### config.mk
export PLATFORM = asap7
export DESIGN_NAME = nf10_upb_aurora_pause_ctrl
export DESIGN_NICKNAME = d
export VERILOG_FILES = /design/src/rtl/nf10_upb_aurora_pause_ctrl_pkg.sv /design/src/rtl/nf10_upb_aurora_pause_ctrl.sv
export SDC_FILE = /design/constraint.sdc
export NUM_CORES = 1
export LEC_CHECK = 0
export BUFFER_PORTS_ARGS = -buffer_cell BUFx2_ASAP7_75t_R
export CAP_MARGIN = 15
export CORE_MARGIN = 3
export CORE_UTILIZATION = 62
export CORNER = TC
export DETAILED_ROUTE_END_ITERATION = 10
export PLACE_DENSITY = 0.87
export SYNTH_ARGS = -nofsm -noshare
export SYNTH_HDL_FRONTEND = slang
export SYNTH_SLANG_ARGS = --single-unit
export TNS_END_PERCENT = 50
### constraint.sdc
# times in ps, capacitances in fF
create_clock -name axi_aclk -period 410 [get_ports axi_aclk]
set_input_delay 20.5 -clock axi_aclk [delete_from_list [all_inputs] [get_ports axi_aclk]]
set_output_delay 20.5 -clock axi_aclk [all_outputs]
set_load 5 [all_outputs]
### src/rtl/nf10_upb_aurora_pause_ctrl_pkg.sv
// Shared definitions for the Aurora link-level pause controller:
// FSM state encoding, pause episode counter width and a saturating increment.
package nf10_upb_aurora_pause_ctrl_pkg;

    localparam int unsigned PAUSE_CNT_W = 16;

    typedef enum logic [2:0] {
        ST_LINK_DOWN   = 3'd0,
        ST_RUNNING     = 3'd1,
        ST_SEND_PAUSE  = 3'd2,
        ST_PAUSED      = 3'd3,
        ST_SEND_RESUME = 3'd4
    } pause_state_e;

    // Increment that sticks at all-ones instead of wrapping.
    function automatic logic [PAUSE_CNT_W-1:0] sat_inc(input logic [PAUSE_CNT_W-1:0] v);
        return (&v) ? v : v + PAUSE_CNT_W'(1);
    endfunction

endpackage

### src/rtl/nf10_upb_aurora_pause_ctrl.sv
// Link-level flow-control controller for the Aurora endpoint.
// Watches the RX FIFO fill level and sequences pause/resume requests to the
// Aurora TX path, holding each request until the TX path acknowledges it.
// While paused the pause request is periodically re-sent; a dropped channel
// forces a re-settle before normal operation resumes.
//
// Ports:
//   axi_aclk               clock (Aurora user clock domain)
//   axi_reset              synchronous active-high reset
//   channel_up             Aurora channel status
//   rx_fill_level          RX FIFO occupancy
//   force_pause            management override, holds the peer paused
//   pause_ack              one-cycle pulse, pending flow-control word sent
//   flow_control_pause_req request pending (held until pause_ack)
//   flow_control_pause_val 1 = pause, 0 = resume; valid while req = 1
//   remote_paused          last acknowledged value sent to the peer
//   pause_count            saturating count of pause episodes
module nf10_upb_aurora_pause_ctrl
    import nf10_upb_aurora_pause_ctrl_pkg::*;
#(
    parameter int unsigned C_FILL_WIDTH       = 10,
    parameter int unsigned C_PAUSE_THRESHOLD  = 768,
    parameter int unsigned C_RESUME_THRESHOLD = 256,
    parameter int unsigned C_REFRESH_CYCLES   = 4096,
    parameter int unsigned C_SETTLE_CYCLES    = 16
) (
    input  logic                    axi_aclk,
    input  logic                    axi_reset,
    input  logic                    channel_up,
    input  logic [C_FILL_WIDTH-1:0] rx_fill_level,
    input  logic                    force_pause,
    input  logic                    pause_ack,
    output logic                    flow_control_pause_req,
    output logic                    flow_control_pause_val,
    output logic                    remote_paused,
    output logic [PAUSE_CNT_W-1:0]  pause_count
);

    localparam int unsigned LP_REF_W = (C_REFRESH_CYCLES > 1) ? $clog2(C_REFRESH_CYCLES) : 1;
    localparam int unsigned LP_SET_W = (C_SETTLE_CYCLES > 1) ? $clog2(C_SETTLE_CYCLES) : 1;

    localparam logic [C_FILL_WIDTH-1:0] LP_PAUSE_TH  = C_FILL_WIDTH'(C_PAUSE_THRESHOLD);
    localparam logic [C_FILL_WIDTH-1:0] LP_RESUME_TH = C_FILL_WIDTH'(C_RESUME_THRESHOLD);
    localparam logic [LP_REF_W-1:0]     LP_REF_LOAD  = LP_REF_W'(C_REFRESH_CYCLES - 1);
    localparam logic [LP_SET_W-1:0]     LP_SET_LAST  = LP_SET_W'(C_SETTLE_CYCLES - 1);

    pause_state_e            r_state;
    pause_state_e            w_state_nxt;
    logic [LP_SET_W-1:0]     r_settle;
    logic [LP_SET_W-1:0]     w_settle_nxt;
    logic [LP_REF_W-1:0]     r_refresh;
    logic [LP_REF_W-1:0]     w_refresh_nxt;
    logic                    r_req;
    logic                    w_req_nxt;
    logic                    r_val;
    logic                    w_val_nxt;
    logic                    r_remote_paused;
    logic                    w_remote_paused_nxt;
    logic [PAUSE_CNT_W-1:0]  r_pause_count;
    logic [PAUSE_CNT_W-1:0]  w_pause_count_nxt;

    logic                    w_pause_cond;
    logic                    w_resume_cond;

    // Hysteresis conditions: fills between the thresholds satisfy neither.
    assign w_pause_cond  = (rx_fill_level >= LP_PAUSE_TH) || force_pause;
    assign w_resume_cond = (rx_fill_level <= LP_RESUME_TH) && !force_pause;

    // State and registered outputs.
    always_ff @(posedge axi_aclk) begin
        if (axi_reset) begin
            r_state         <= ST_LINK_DOWN;
            r_settle        <= '0;
            r_refresh       <= '0;
            r_req           <= 1'b0;
            r_val           <= 1'b0;
            r_remote_paused <= 1'b0;
            r_pause_count   <= '0;
        end else begin
            r_state         <= w_state_nxt;
            r_settle        <= w_settle_nxt;
            r_refresh       <= w_refresh_nxt;
            r_req           <= w_req_nxt;
            r_val           <= w_val_nxt;
            r_remote_paused <= w_remote_paused_nxt;
            r_pause_count   <= w_pause_count_nxt;
        end
    end

    // Next-state logic; channel loss takes priority over everything, including an ack.
    always_comb begin
        w_state_nxt         = r_state;
        w_settle_nxt        = r_settle;
        w_refresh_nxt       = r_refresh;
        w_remote_paused_nxt = r_remote_paused;
        w_pause_count_nxt   = r_pause_count;

        if ((r_state != ST_LINK_DOWN) && !channel_up) begin
            w_state_nxt         = ST_LINK_DOWN;
            w_settle_nxt        = '0;
            w_remote_paused_nxt = 1'b0;
        end else begin
            case (r_state)
                ST_LINK_DOWN: begin
                    if (!channel_up) begin
                        w_settle_nxt = '0;
                    end else if (r_settle == LP_SET_LAST) begin
                        w_settle_nxt = '0;
                        w_state_nxt  = ST_RUNNING;
                    end else begin
                        w_settle_nxt = r_settle + LP_SET_W'(1);
                    end
                end
                ST_RUNNING: begin
                    if (w_pause_cond) begin
                        w_state_nxt       = ST_SEND_PAUSE;
                        w_pause_count_nxt = sat_inc(r_pause_count);
                    end
                end
                ST_SEND_PAUSE: begin
                    if (pause_ack) begin
                        w_state_nxt         = ST_PAUSED;
                        w_remote_paused_nxt = 1'b1;
                        w_refresh_nxt       = LP_REF_LOAD;
                    end
                end
                ST_PAUSED: begin
                    if (w_resume_cond) begin
                        w_state_nxt = ST_SEND_RESUME;
                    end else if (r_refresh == '0) begin
                        w_state_nxt = ST_SEND_PAUSE;
                    end else begin
                        w_refresh_nxt = r_refresh - LP_REF_W'(1);
                    end
                end
                ST_SEND_RESUME: begin
                    // A pause condition here is deliberately ignored: the
                    // in-flight resume completes and RUNNING re-pauses.
                    if (pause_ack) begin
                        w_state_nxt         = ST_RUNNING;
                        w_remote_paused_nxt = 1'b0;
                    end
                end
                default: begin
                    w_state_nxt  = ST_LINK_DOWN;
                    w_settle_nxt = '0;
                end
            endcase
        end

        // Request outputs follow the state being entered, so they appear one cycle after sampling.
        w_req_nxt = (w_state_nxt == ST_SEND_PAUSE) || (w_state_nxt == ST_SEND_RESUME);
        w_val_nxt = (w_state_nxt == ST_SEND_PAUSE);
    end

    assign flow_control_pause_req = r_req;
    assign flow_control_pause_val = r_val;
    assign remote_paused          = r_remote_paused;
    assign pause_count            = r_pause_count;

endmodule

== After elaboration in Yosys (flattened, before gate mapping) ==
Cells that the tools add are included.
W data, S select, Z words.
Word-level totals
  logic and storage cells: 61
  register bits: 38
  output and inout port bits: 19
Cells by class
  add/sub/neg operators: 3
  order comparisons: 2
  reductions and logical operators: 17
  eq/ne operators: 11
  bitwise gates (word level): 2
  mux-type cells: 19
Operators by type and width (number)
  $mux W12: 3
  $mux W3: 8
  $pmux W12 S2: 1
  $add A16 B1 Y16 const B: 1
  $reduce_and A16 Y1: 1
  $pmux W3 S5: 1
  $logic_not A12 Y1: 1
  $sub A12 B1 Y12 const B: 1
  $ge A10 B10 Y1 const B: 1
  $le A10 B9 Y1 const B: 1
  $eq A3 B2 Y1 const B: 3
  $mux W4: 2
  $ne A2 B2 Y1 const B: 4
  $pmux W4 S2: 1
  $eq A3 B3 Y1 const B: 2
  $reduce_and A5 Y1: 1
  $add A4 B1 Y4 const B: 1
  $eq A4 B4 Y1 const B: 1
  $reduce_and A4 Y1: 1
  $reduce_bool A2 Y1: 2
  $reduce_or A4 Y1: 1
  $eq A3 B1 Y1 const B: 1
  $logic_not A3 Y1: 1
  $reduce_and A3 Y1: 1
  other kinds (8): 13

== Logic depth before layout (Yosys ltp) ==
Gate-level depths: netlist (run 1).
  depth in word-level cells: 7
  depth in mapped cells: 7

== Worst setup path before layout (run 1) ==
No wires, ideal clock.
  path type: register to register
  start point: reg r_refresh[0]
  end point: reg r_refresh[2]
  data arrival time: 262.1 ps
  path buffers: 0
  stages on the path, launching flop included: 6
  setup time: 20.2 ps
  slack: 127.7 ps
  data required time: 389.8 ps
  path through: DFFHQNx1 > AND5x2 > AND4x2 > AOI211x1 > NAND2x1 > OA211x2
Between the ends
  cells in the longest elaborated chain, start to end: 4
Ends and longest elaborated chain
  start: declaration: line nf10_upb_aurora_pause_ctrl.sv:51  | logic [LP_REF_W-1:0] r_refresh;
  start signal: assignment: line nf10_upb_aurora_pause_ctrl.sv:82  | r_refresh <= w_refresh_nxt;
  $sub A12 B1 Y12: line nf10_upb_aurora_pause_ctrl.sv:133  | w_refresh_nxt = r_refresh - LP_REF_W'(1);
  $mux W12: line nf10_upb_aurora_pause_ctrl.sv:130  | end else if (r_refresh == '0) begin
  $mux W12: line nf10_upb_aurora_pause_ctrl.sv:128  | if (w_resume_cond) begin
  $pmux W12 S2: line nf10_upb_aurora_pause_ctrl.sv:103  | case (r_state)
Parallel ways exist; a longest one is shown, timed or not. The select of a mux whose other input is x is not followed.
A chain may end at the register's enable or synchronous reset.

== Final worst setup path (run 1) ==
  start point: reg r_state[2]
  end point: reg r_refresh[4]
Between the ends
  cells in the longest elaborated chain, start to end: 4
Ends and longest elaborated chain
  start: declaration: line nf10_upb_aurora_pause_ctrl.sv:47  | pause_state_e r_state;
  start signal: assignment: line nf10_upb_aurora_pause_ctrl.sv:80  | r_state <= w_state_nxt;
  branches (longest 4 deep; another with $reduce_and A5 Y1)
Several ways; the timed one is not identified.

==> results of run 1 <==
==> registers in the layout, summed over array words and instances (netlist names) <==
register / count
r_refresh: 12
pause_count: 16
flow_control_pause_val: 1
r_settle: 4
r_state: 3
remote_paused: 1
flow_control_pause_req: 1
==> kinds of logic after synthesis <==
group                  Yosys count
AO/OA/AOI/OAI                   60
XOR/XNOR                        11
flip-flops                      38
buffers and inverters           52
AND/OR/NAND/NOR                102
==> routing by layer <==
metal  vias up  share of wire  GRT usage
M1         985              -          -
M2        1268           0.40    0.09594
M3         159           0.44    0.07534
M4          18           0.13    0.02571
M5           0          0.024    0.01126
M6           0              0          0
M7           -              0          0
==> timing repair <==
action	4_1_cts	5_1_grt
hold buffers	3	0
hold endpoints to repair	8	0
setup buffers	0	0
==> how the worst min path moves through the flow <==
stage	slack (ps)	to	cells after the start
final	5	r_refresh[11]$_SDFFE_PP0P_	3
after global routing	2	r_state[2]$_SDFF_PP0_	4
after CTS	3	r_state[2]$_SDFF_PP0_	4
after detailed placement	46	r_settle[2]$_SDFFE_PP0N_	2
after global placement	45	r_settle[2]$_SDFFE_PP0N_	2
after floorplan	22	r_settle[2]$_SDFFE_PP0N_	1
==> placed cells by master (no fill, tap or decap), types with 8 or more instances in the layout <==
cell type	instances
AND2x2	21
AND3x1	17
AO21x1	8
BUFx2	41
DFFHQNx1	38
INVx1	40
NAND2x1	16
OA211x2	15
OA21x2	14
OR3x1	10
OR4x1	11
XNOR2x2	10
==> power by group <==
part | switching, uW | internal [uW]
Clock | 40.5 | 16.1
Combinational | 5.60 | 4.71
Sequential | 0.496 | 109
==> worst reg2reg max path, delay by kind of cell, from the launching register on <==
kind / cells / stage delay [ps]
flip-flops: 1 / 96
AND/OR/NAND/NOR: 2 / 92
AO/OA/AOI/OAI: 2 / 92
buffers and inverters: 1 / 42
==> metrics by stage <==
step / power [uW] / cells / hold slack, ps / util
global route: 182.2 / 349 / 1.559 / 0.7250
CTS: 177.8 / 349 / 2.631 / 0.7250
finish: 176.5 / 349 / 4.972 / 0.7250
global placement: 124.5 / 338 / 44.53 / 0.7087
detailed placement: 124.5 / 338 / 45.95 / 0.7087
floorplan: 121.1 / 263 / 22.35 / -
==> layout make-up <==
cell class	instances	area (um2)
Timing Repair Buffer	37	2.712
Clock buffer	5	0.3645
Sequential cell	38	11.08
Multi-Input combinational cell	173	19.10
Inverter	41	1.808
Tap cell	52	1.516
Fill cell	287	13.97
Clock inverter	3	0.2479
==> results.cfg, run 1 <==
[timing]
hold_viol = 0
skew_ps = 4.681
rsz0062_at_grt = no
relSlewSlack = 0.7090
setup_slack_ps = 86.86
slew_viol_final = 0
tightest_slew_ps = 93.13
setup_viol = 0
tns_ps = 0
fmax_ghz = 3.095
fin_crit_sh = 0.7881
period_minus_slack_ps = 323.1

[floorplan]
die_w_um = 13.30
io_pins = 34
coreArea_um2 = 50.80
fp.dieH_um = 13.30
initial_core_util = 0.6507
dieArea_um2 = 176.9
rows = 26

[worst_setup_path]
max_stage_delay_ps = 96
crit_buf_inv = 1
path_cells = INVx1 -> OR3x1 -> AOI211x1 -> NAND2x1 -> OA221x2
crit_arrival_ps = 378
r2r_end = r_refresh[4]$_SDFFE_PP0P_
start_kind = flop
critical_path_peak_fanout = 11
crit_required_ps = 464
worstSetupPathType = flop to flop
startpoint = r_state[2]$_SDFF_PP0_
end_kind = flop
cp-endpoint = r_refresh[4]$_SDFFE_PP0P_
r2r_cells = 5
cpMaxStageDelayCell = DFFHQNx1
r2r_setup_slack_ps = 87
crit_family = flip-flops
r2r-start = r_state[2]$_SDFF_PP0_
crit_cells = 5

[placement]
place_area_um2 = 36.00
dp_slack_ps = 98.54
routabilityCongestion = 0.5378
dp_hpwl_um = 482.3
numPortBuffers = 33

[cts]
htree_levels = 2
cts_resized = 0
cts_buffers = 5
cts_tree = built
clk_latency_ps = 55
clock-sinks = 38
cts-root-buf = BUFx2
clockBufferDepth = 2
clk_pin_slew_ps = 40

[yosys]
synth_comb_area_leader = simple AND/OR/NAND/NOR gates
synth_top_area_cell = DFFHQNx1
syn_avg_cell_area_um2 = 0.1257
yosys_warnings = 1
synth_top_cells_by_count = INVx1 (40), DFFHQNx1 (38), AND2x2 (21), AND3x1 (17), NAND2x1 (16)
syn_area_um2 = 33.05
ys_seq_elements = 38
yosysMostFrequentCell = INVx1
synth_area_leaders = DFFHQNx1 (34%), AND2x2 (5.6%), INVx1 (5.3%), OA211x2 (5.3%), XNOR2x2 (4.9%)
synth_compound_area_frac = 0.2250
synthAdderAreaFrac = 0
synth-main-ff-cell = DFFHQNx1
synthArstFlopShare = 0
synth_fp_nets = 278
synth_top_area_frac = 0.3352
synthXorXnorAreaFrac = 0.05337
netlist_instances = 263
synth_cell_types = 31
yosysSeqAreaShare = 0.3352
yosys.area_share.simple = 0.2995

[route]
drtIter0Drc = 70
postRouteAntennaNets = 0
routed_wl_um = 620
dr.pass1.iters = 4
routed_via_density = 6.963
wl_per_cell_um = 1.777
wl_m2_um = 248
vias = 2430
dr_wl_m3_um = 273
drc = 0
wl_m4_um = 83

[finish]
nNetsFinal = 311
drive_above_1_share = 0.3939
stdcell_area_um2 = 36.83
areaGrowthSynthToFinish_pct = 11.42
diodes = 0

[power]
peakVddDrop_v = 0.001732
power.leakage_uw = 0.03662
cellPowerDensity_nw_per_um2 = 4793

[grt]
grt_pass1_wl_um = 1011
grt_pass1_vias = 2175
overflow = 0
grt_max_degree = 22
grt_use_total = 0.04257

[hold_path]
min_from = axi_reset
hp-class = primary input to flop

[flow_run]
cap_violations = 0

[run_status]
status = completed
Note: power is estimated with default switching activity, not from simulation.
==> run 2: changes to the inputs <==
Settings changed: CORE_UTILIZATION 62 to 52, PLACE_DENSITY 0.87 to 0.78.
Clock period 410 ps to 280 ps, I/O delays scaled along.
==> results.cfg, run 2 (synthesized netlist as in run 1, its figures left out) <==
[floorplan]
rows = 28
die_w_um = 13.97
fp.dieH_um = 13.97
initial_core_util = 0.5508
coreArea_um2 = 60.01
dieArea_um2 = 195.2
io_pins = 34

[cts]
clk_latency_ps = 54
cts-root-buf = BUFx2
htree_levels = 2
clock-sinks = 38
clockBufferDepth = 2
cts_tree = built
clk_pin_slew_ps = 36
cts_buffers = 5

[finish]
nNetsFinal = 345
layout.cells.non_filler = 387
layout_commonest_cell = BUFx2
areaGrowthSynthToFinish_pct = 21.61
diodes = 0
largest_reg_flops = 16
drive_above_1_share = 0.4562
final_cell_mix = BUFx2 (44), INVx1 (40), DFFHQNx1 (38)

[route]
postRouteAntennaNets = 0
routed_wl_um = 668
wl_m2_um = 279
dr.pass1.iters = 4
drc = 0
routed_via_density = 6.568
drtIter0Drc = 97
wl_m4_um = 80
wl_per_cell_um = 1.726
vias = 2542
dr_wl_m3_um = 294

[worst_setup_path]
worstSetupPathType = flop to flop
r2r_setup_slack_ps = 5
critical_path_peak_fanout = 7
r2r-start = r_refresh[4]$_SDFFE_PP0P_
end_kind = flop
start_kind = flop
crit_arrival_ps = 317
startpoint = r_refresh[4]$_SDFFE_PP0P_
crit_required_ps = 322

[grt]
overflow = 0
grt_pass1_vias = 2379
grt_use_total = 0.04222
grt_max_degree = 22
grt_pass1_wl_um = 1094

[hold_path]
min_from = channel_up
hp-class = primary input to flop

[timing]
slew_viol_final = 0
period_minus_slack_ps = 274.9
hold_viol = 0
skew_ps = 4.724
fmax_ghz = 3.637
fin_crit_sh = 0.9819
tightest_slew_ps = 71.89
relSlewSlack = 0.7753
setup_viol = 0
tns_ps = 0
rsz0062_at_grt = yes

[placement]
dp_hpwl_um = 530.8
dpl.cell_count = 370
numPortBuffers = 33
routabilityCongestion = 0.5447

[flow_run]
cap_violations = 0

[power]
peakVddDrop_v = 0.002039
power.leakage_uw = 0.04371
cellPowerDensity_nw_per_um2 = 7003

[run_status]
status = completed
-- run 2: per-layer routing --
metal	share of wire	vias to the layer above	track usage
M1	-	1056	-
M2	0.42	1344	0.09569
M3	0.44	127	0.07560
M4	0.12	15	0.02426
M5	0.019	0	0.01006
M6	0	0	0
M7	0	-	0
-- run 2: worst max-delay path, cell delays in order (launching register included) --
cell	delay, ps
DFFHQNx1	63
AND5x2	44
AND4x2	41
AOI211x1	26
NAND2x1	42
BUFx6f	26
OA221x2	21
-- run 2: final cells by class --
cell class / instances / area, um2
multi-input combinational: 174 / 19.22
fill: 333 / 19.81
tap: 56 / 1.633
timing repair buffer: 70 / 5.613
clock inverter: 1 / 0.07290
clock buffer: 7 / 0.7727
sequential: 38 / 11.08
inverter: 41 / 1.808
-- run 2: per-stage QoR --
stage / instance area [um2] / hold slack (ps) / total power [uW] / util / worst slack [ps]
4_1_cts: 39.86 / 6.823 / 282.9 / 0.6642 / 2.661
3_3_place_gp: 38.56 / 39.05 / 182.6 / 0.6426 / 4.363
3_5_place_dp: 38.56 / 38.69 / 182.8 / 0.6426 / 2.173
5_1_grt: 40.20 / 6.300 / 288.6 / 0.6698 / -2.597
6_report: 40.20 / 8.874 / 281.5 / 0.6698 / 5.055
2_1_floorplan: 33.05 / 15.85 / 177.3 / - / -2.308
-- run 2: path summary, 6_finish.rpt --
path,to,depth (start not counted)
worst max-delay path,r_refresh[3]$_SDFFE_PP0P_,6
worst min-delay path,r_settle[2]$_SDFFE_PP0N_,4
worst max register to register,r_refresh[3]$_SDFFE_PP0P_,6
worst min register to register,r_refresh[11]$_SDFFE_PP0P_,2
-- run 2: timing repair --
item | 4_1_cts | 5_1_grt
resized for setup | 1 | 0
cloned | 0 | 1
hold endpoints to repair | 9 | 0
hold buffers | 6 | 0
pin swaps | 0 | 5
setup buffers | 0 | 2
setup endpoints to repair | 1 | 6
-- run 2: report_power, final --
part	internal [uW]	switching (uW)	total, uW	leakage, uW
logic	7.69	8.46	16.2	0.0344
clock network	49.5	55.2	105	0.00103
registers	160	0.721	161	0.00832
total	217	64.4	281	0.0437
==> run 3: changes to the inputs <==
Settings changed: CORE_MARGIN 3 to not set, GPL_TIMING_DRIVEN set to 0.
Clock period 280 ps to 226 ps, I/O delays scaled along.
==> results.cfg, run 3 (synthesized netlist as in run 1, its figures left out) <==
[run_status]
status = finished with violations
violations = negative setup slack

[placement]
numPortBuffers = 32
dpl.cell_count = 353
routabilityCongestion = 0.5242
dp_hpwl_um = 429.4

[cts]
cts_tree = built
clock-sinks = 38
cts-root-buf = BUFx2
htree_levels = 2
cts_buffers = 5
clockBufferDepth = 2
clk_latency_ps = 55
clk_pin_slew_ps = 38

[route]
drtIter0Drc = 88
drc = 0
dr.pass1.iters = 3
vias = 2527
routed_wl_um = 620
routed_via_density = 6.496
wl_per_cell_um = 1.594
postRouteAntennaNets = 0

[finish]
final_core_util = 0.6535
areaGrowthSynthToFinish_pct = 22.89
diodes = 0
drive_above_1_share = 0.4683
nNetsFinal = 345
largest_reg_flops = 16
final_cell_mix = BUFx2 (46), INVx1 (38), DFFHQNx1 (38)
layout.cells.non_filler = 389
fill_cells = 346
layout_commonest_cell = BUFx2
multi_input_area_um2 = 19.17
layout.area.seq_um2 = 11.08

[worst_setup_path]
crit_arrival_ps = 312
critical_path_peak_fanout = 7
r2r_setup_slack_ps = -48
cpMaxStageDelayCell = DFFHQNx1
crit_cells = 6
r2r_cells = 6
r2r-start = r_refresh[0]$_SDFFE_PP0P_
end_kind = flop
max_stage_delay_ps = 66
r2r_end = r_refresh[9]$_SDFFE_PP0P_
worstSetupPathType = flop to flop
crit_buf_inv = 1
start_kind = flop
path_cells = AND5x2 -> BUFx3 -> AND5x1 -> NOR2x1 -> OA211x2 -> AOI211x1
crit_family = simple AND/OR/NAND/NOR gates
crit_required_ps = 264

[timing]
hold_viol = 0
fmax_ghz = 3.654
slew_viol_final = 0
tns_ps = -1006
tightest_slew_ps = 62.19
skew_ps = 5.307
period_minus_slack_ps = 273.6
setup_slack_ps = -47.65
setup_viol = 30
relSlewSlack = 0.8056
rsz0062_at_grt = yes
fin_crit_sh = 1.211
worst_hold_slack_ps = 6.699

[hold_path]
hp-class = primary input to flop
min_from = channel_up
worstHoldEndpoint = r_settle[2]$_SDFFE_PP0N_
worstHoldPathCells = 4

[floorplan]
die_w_um = 9.972
initial_core_util = 0.5318
dieArea_um2 = 99.44
io_pins = 34
fp.dieH_um = 9.972
rows = 29
coreArea_um2 = 62.15

[grt]
grt_pass1_vias = 2443
grt_max_degree = 13
grt_use_total = 0.08146
grt_pass1_wl_um = 1076
overflow = 0

[power]
cellPowerDensity_nw_per_um2 = 8569
total_power_uw = 348.1
power.leakage_uw = 0.04513
peakVddDrop_v = 0.002297

[flow_run]
cap_violations = 0
-- run 3: cell count changes in the layout (fill, tap and decap cells not counted), sizes merged --
cell,before,now
BUF,77,78
OR4,12,11
-- run 3: area by class of cell --
type                       instances  area share
tap                               58     0.04164
timing repair buffer              61      0.1210
inverter                          41     0.04594
multi-input combinational        173      0.4720
sequential                        38      0.2728
buffer                            10     0.02584
clock inverter                     1    0.001795
clock buffer                       7     0.01902
-- run 3: tightest hold or removal path: cells and delay by family --
family / cells / cell delay (ps)
buffers and inverters: 3 / 55
and+or+nand+nor: 1 / 14
-- run 3: layer usage --
metal	GRT usage	wire (um)
M7	0	0
M6	0	0
M5	0.01885	12
M4	0.02629	56
M2	0.1863	247
M3	0.1633	304
-- run 3: worst max path at each step --
stage,startpoint,to,slack (ps)
2_1_floorplan,r_refresh[0]$_SDFFE_PP0P_,r_refresh[2]$_SDFFE_PP0P_,-56
3_3_place_gp,r_refresh[0]$_SDFFE_PP0P_,r_refresh[2]$_SDFFE_PP0P_,-86
3_5_place_dp,r_refresh[0]$_SDFFE_PP0P_,r_refresh[2]$_SDFFE_PP0P_,-89
4_1_cts,r_refresh[0]$_SDFFE_PP0P_,r_refresh[8]$_SDFFE_PP0P_,-46
5_1_grt,r_refresh[0]$_SDFFE_PP0P_,r_refresh[2]$_SDFFE_PP0P_,-55
6_report,r_refresh[0]$_SDFFE_PP0P_,r_refresh[9]$_SDFFE_PP0P_,-48
-- run 3: per-stage QoR --
stage	cell area, um2	setup WS, ps
after floorplan	33.05	-55.59
after global placement	37.08	-86.10
after detailed placement	37.08	-89.17
after CTS	40.46	-46.43
after global routing	40.62	-54.88
final	40.62	-47.65
-- run 3: report_power, final --
| part | internal, uW | leakage, uW | switching, uW |
|---|---|---|---|
| registers | 198 | 0.00832 | 0.946 |
| logic | 9.10 | 0.0358 | 10.4 |
| clock network | 61.3 | 0.00103 | 68.2 |
-- run 3: repair_timing --
item / in CTS / in global routing
setup buffers: 22 / 1
hold buffers: 5 / 0
gates cloned: 1 / 0
endpoints found under the hold margin: 10 / 0
pin swaps: 22 / 9
gates resized for setup: 9 / 3
setup endpoints to repair: 32 / 30
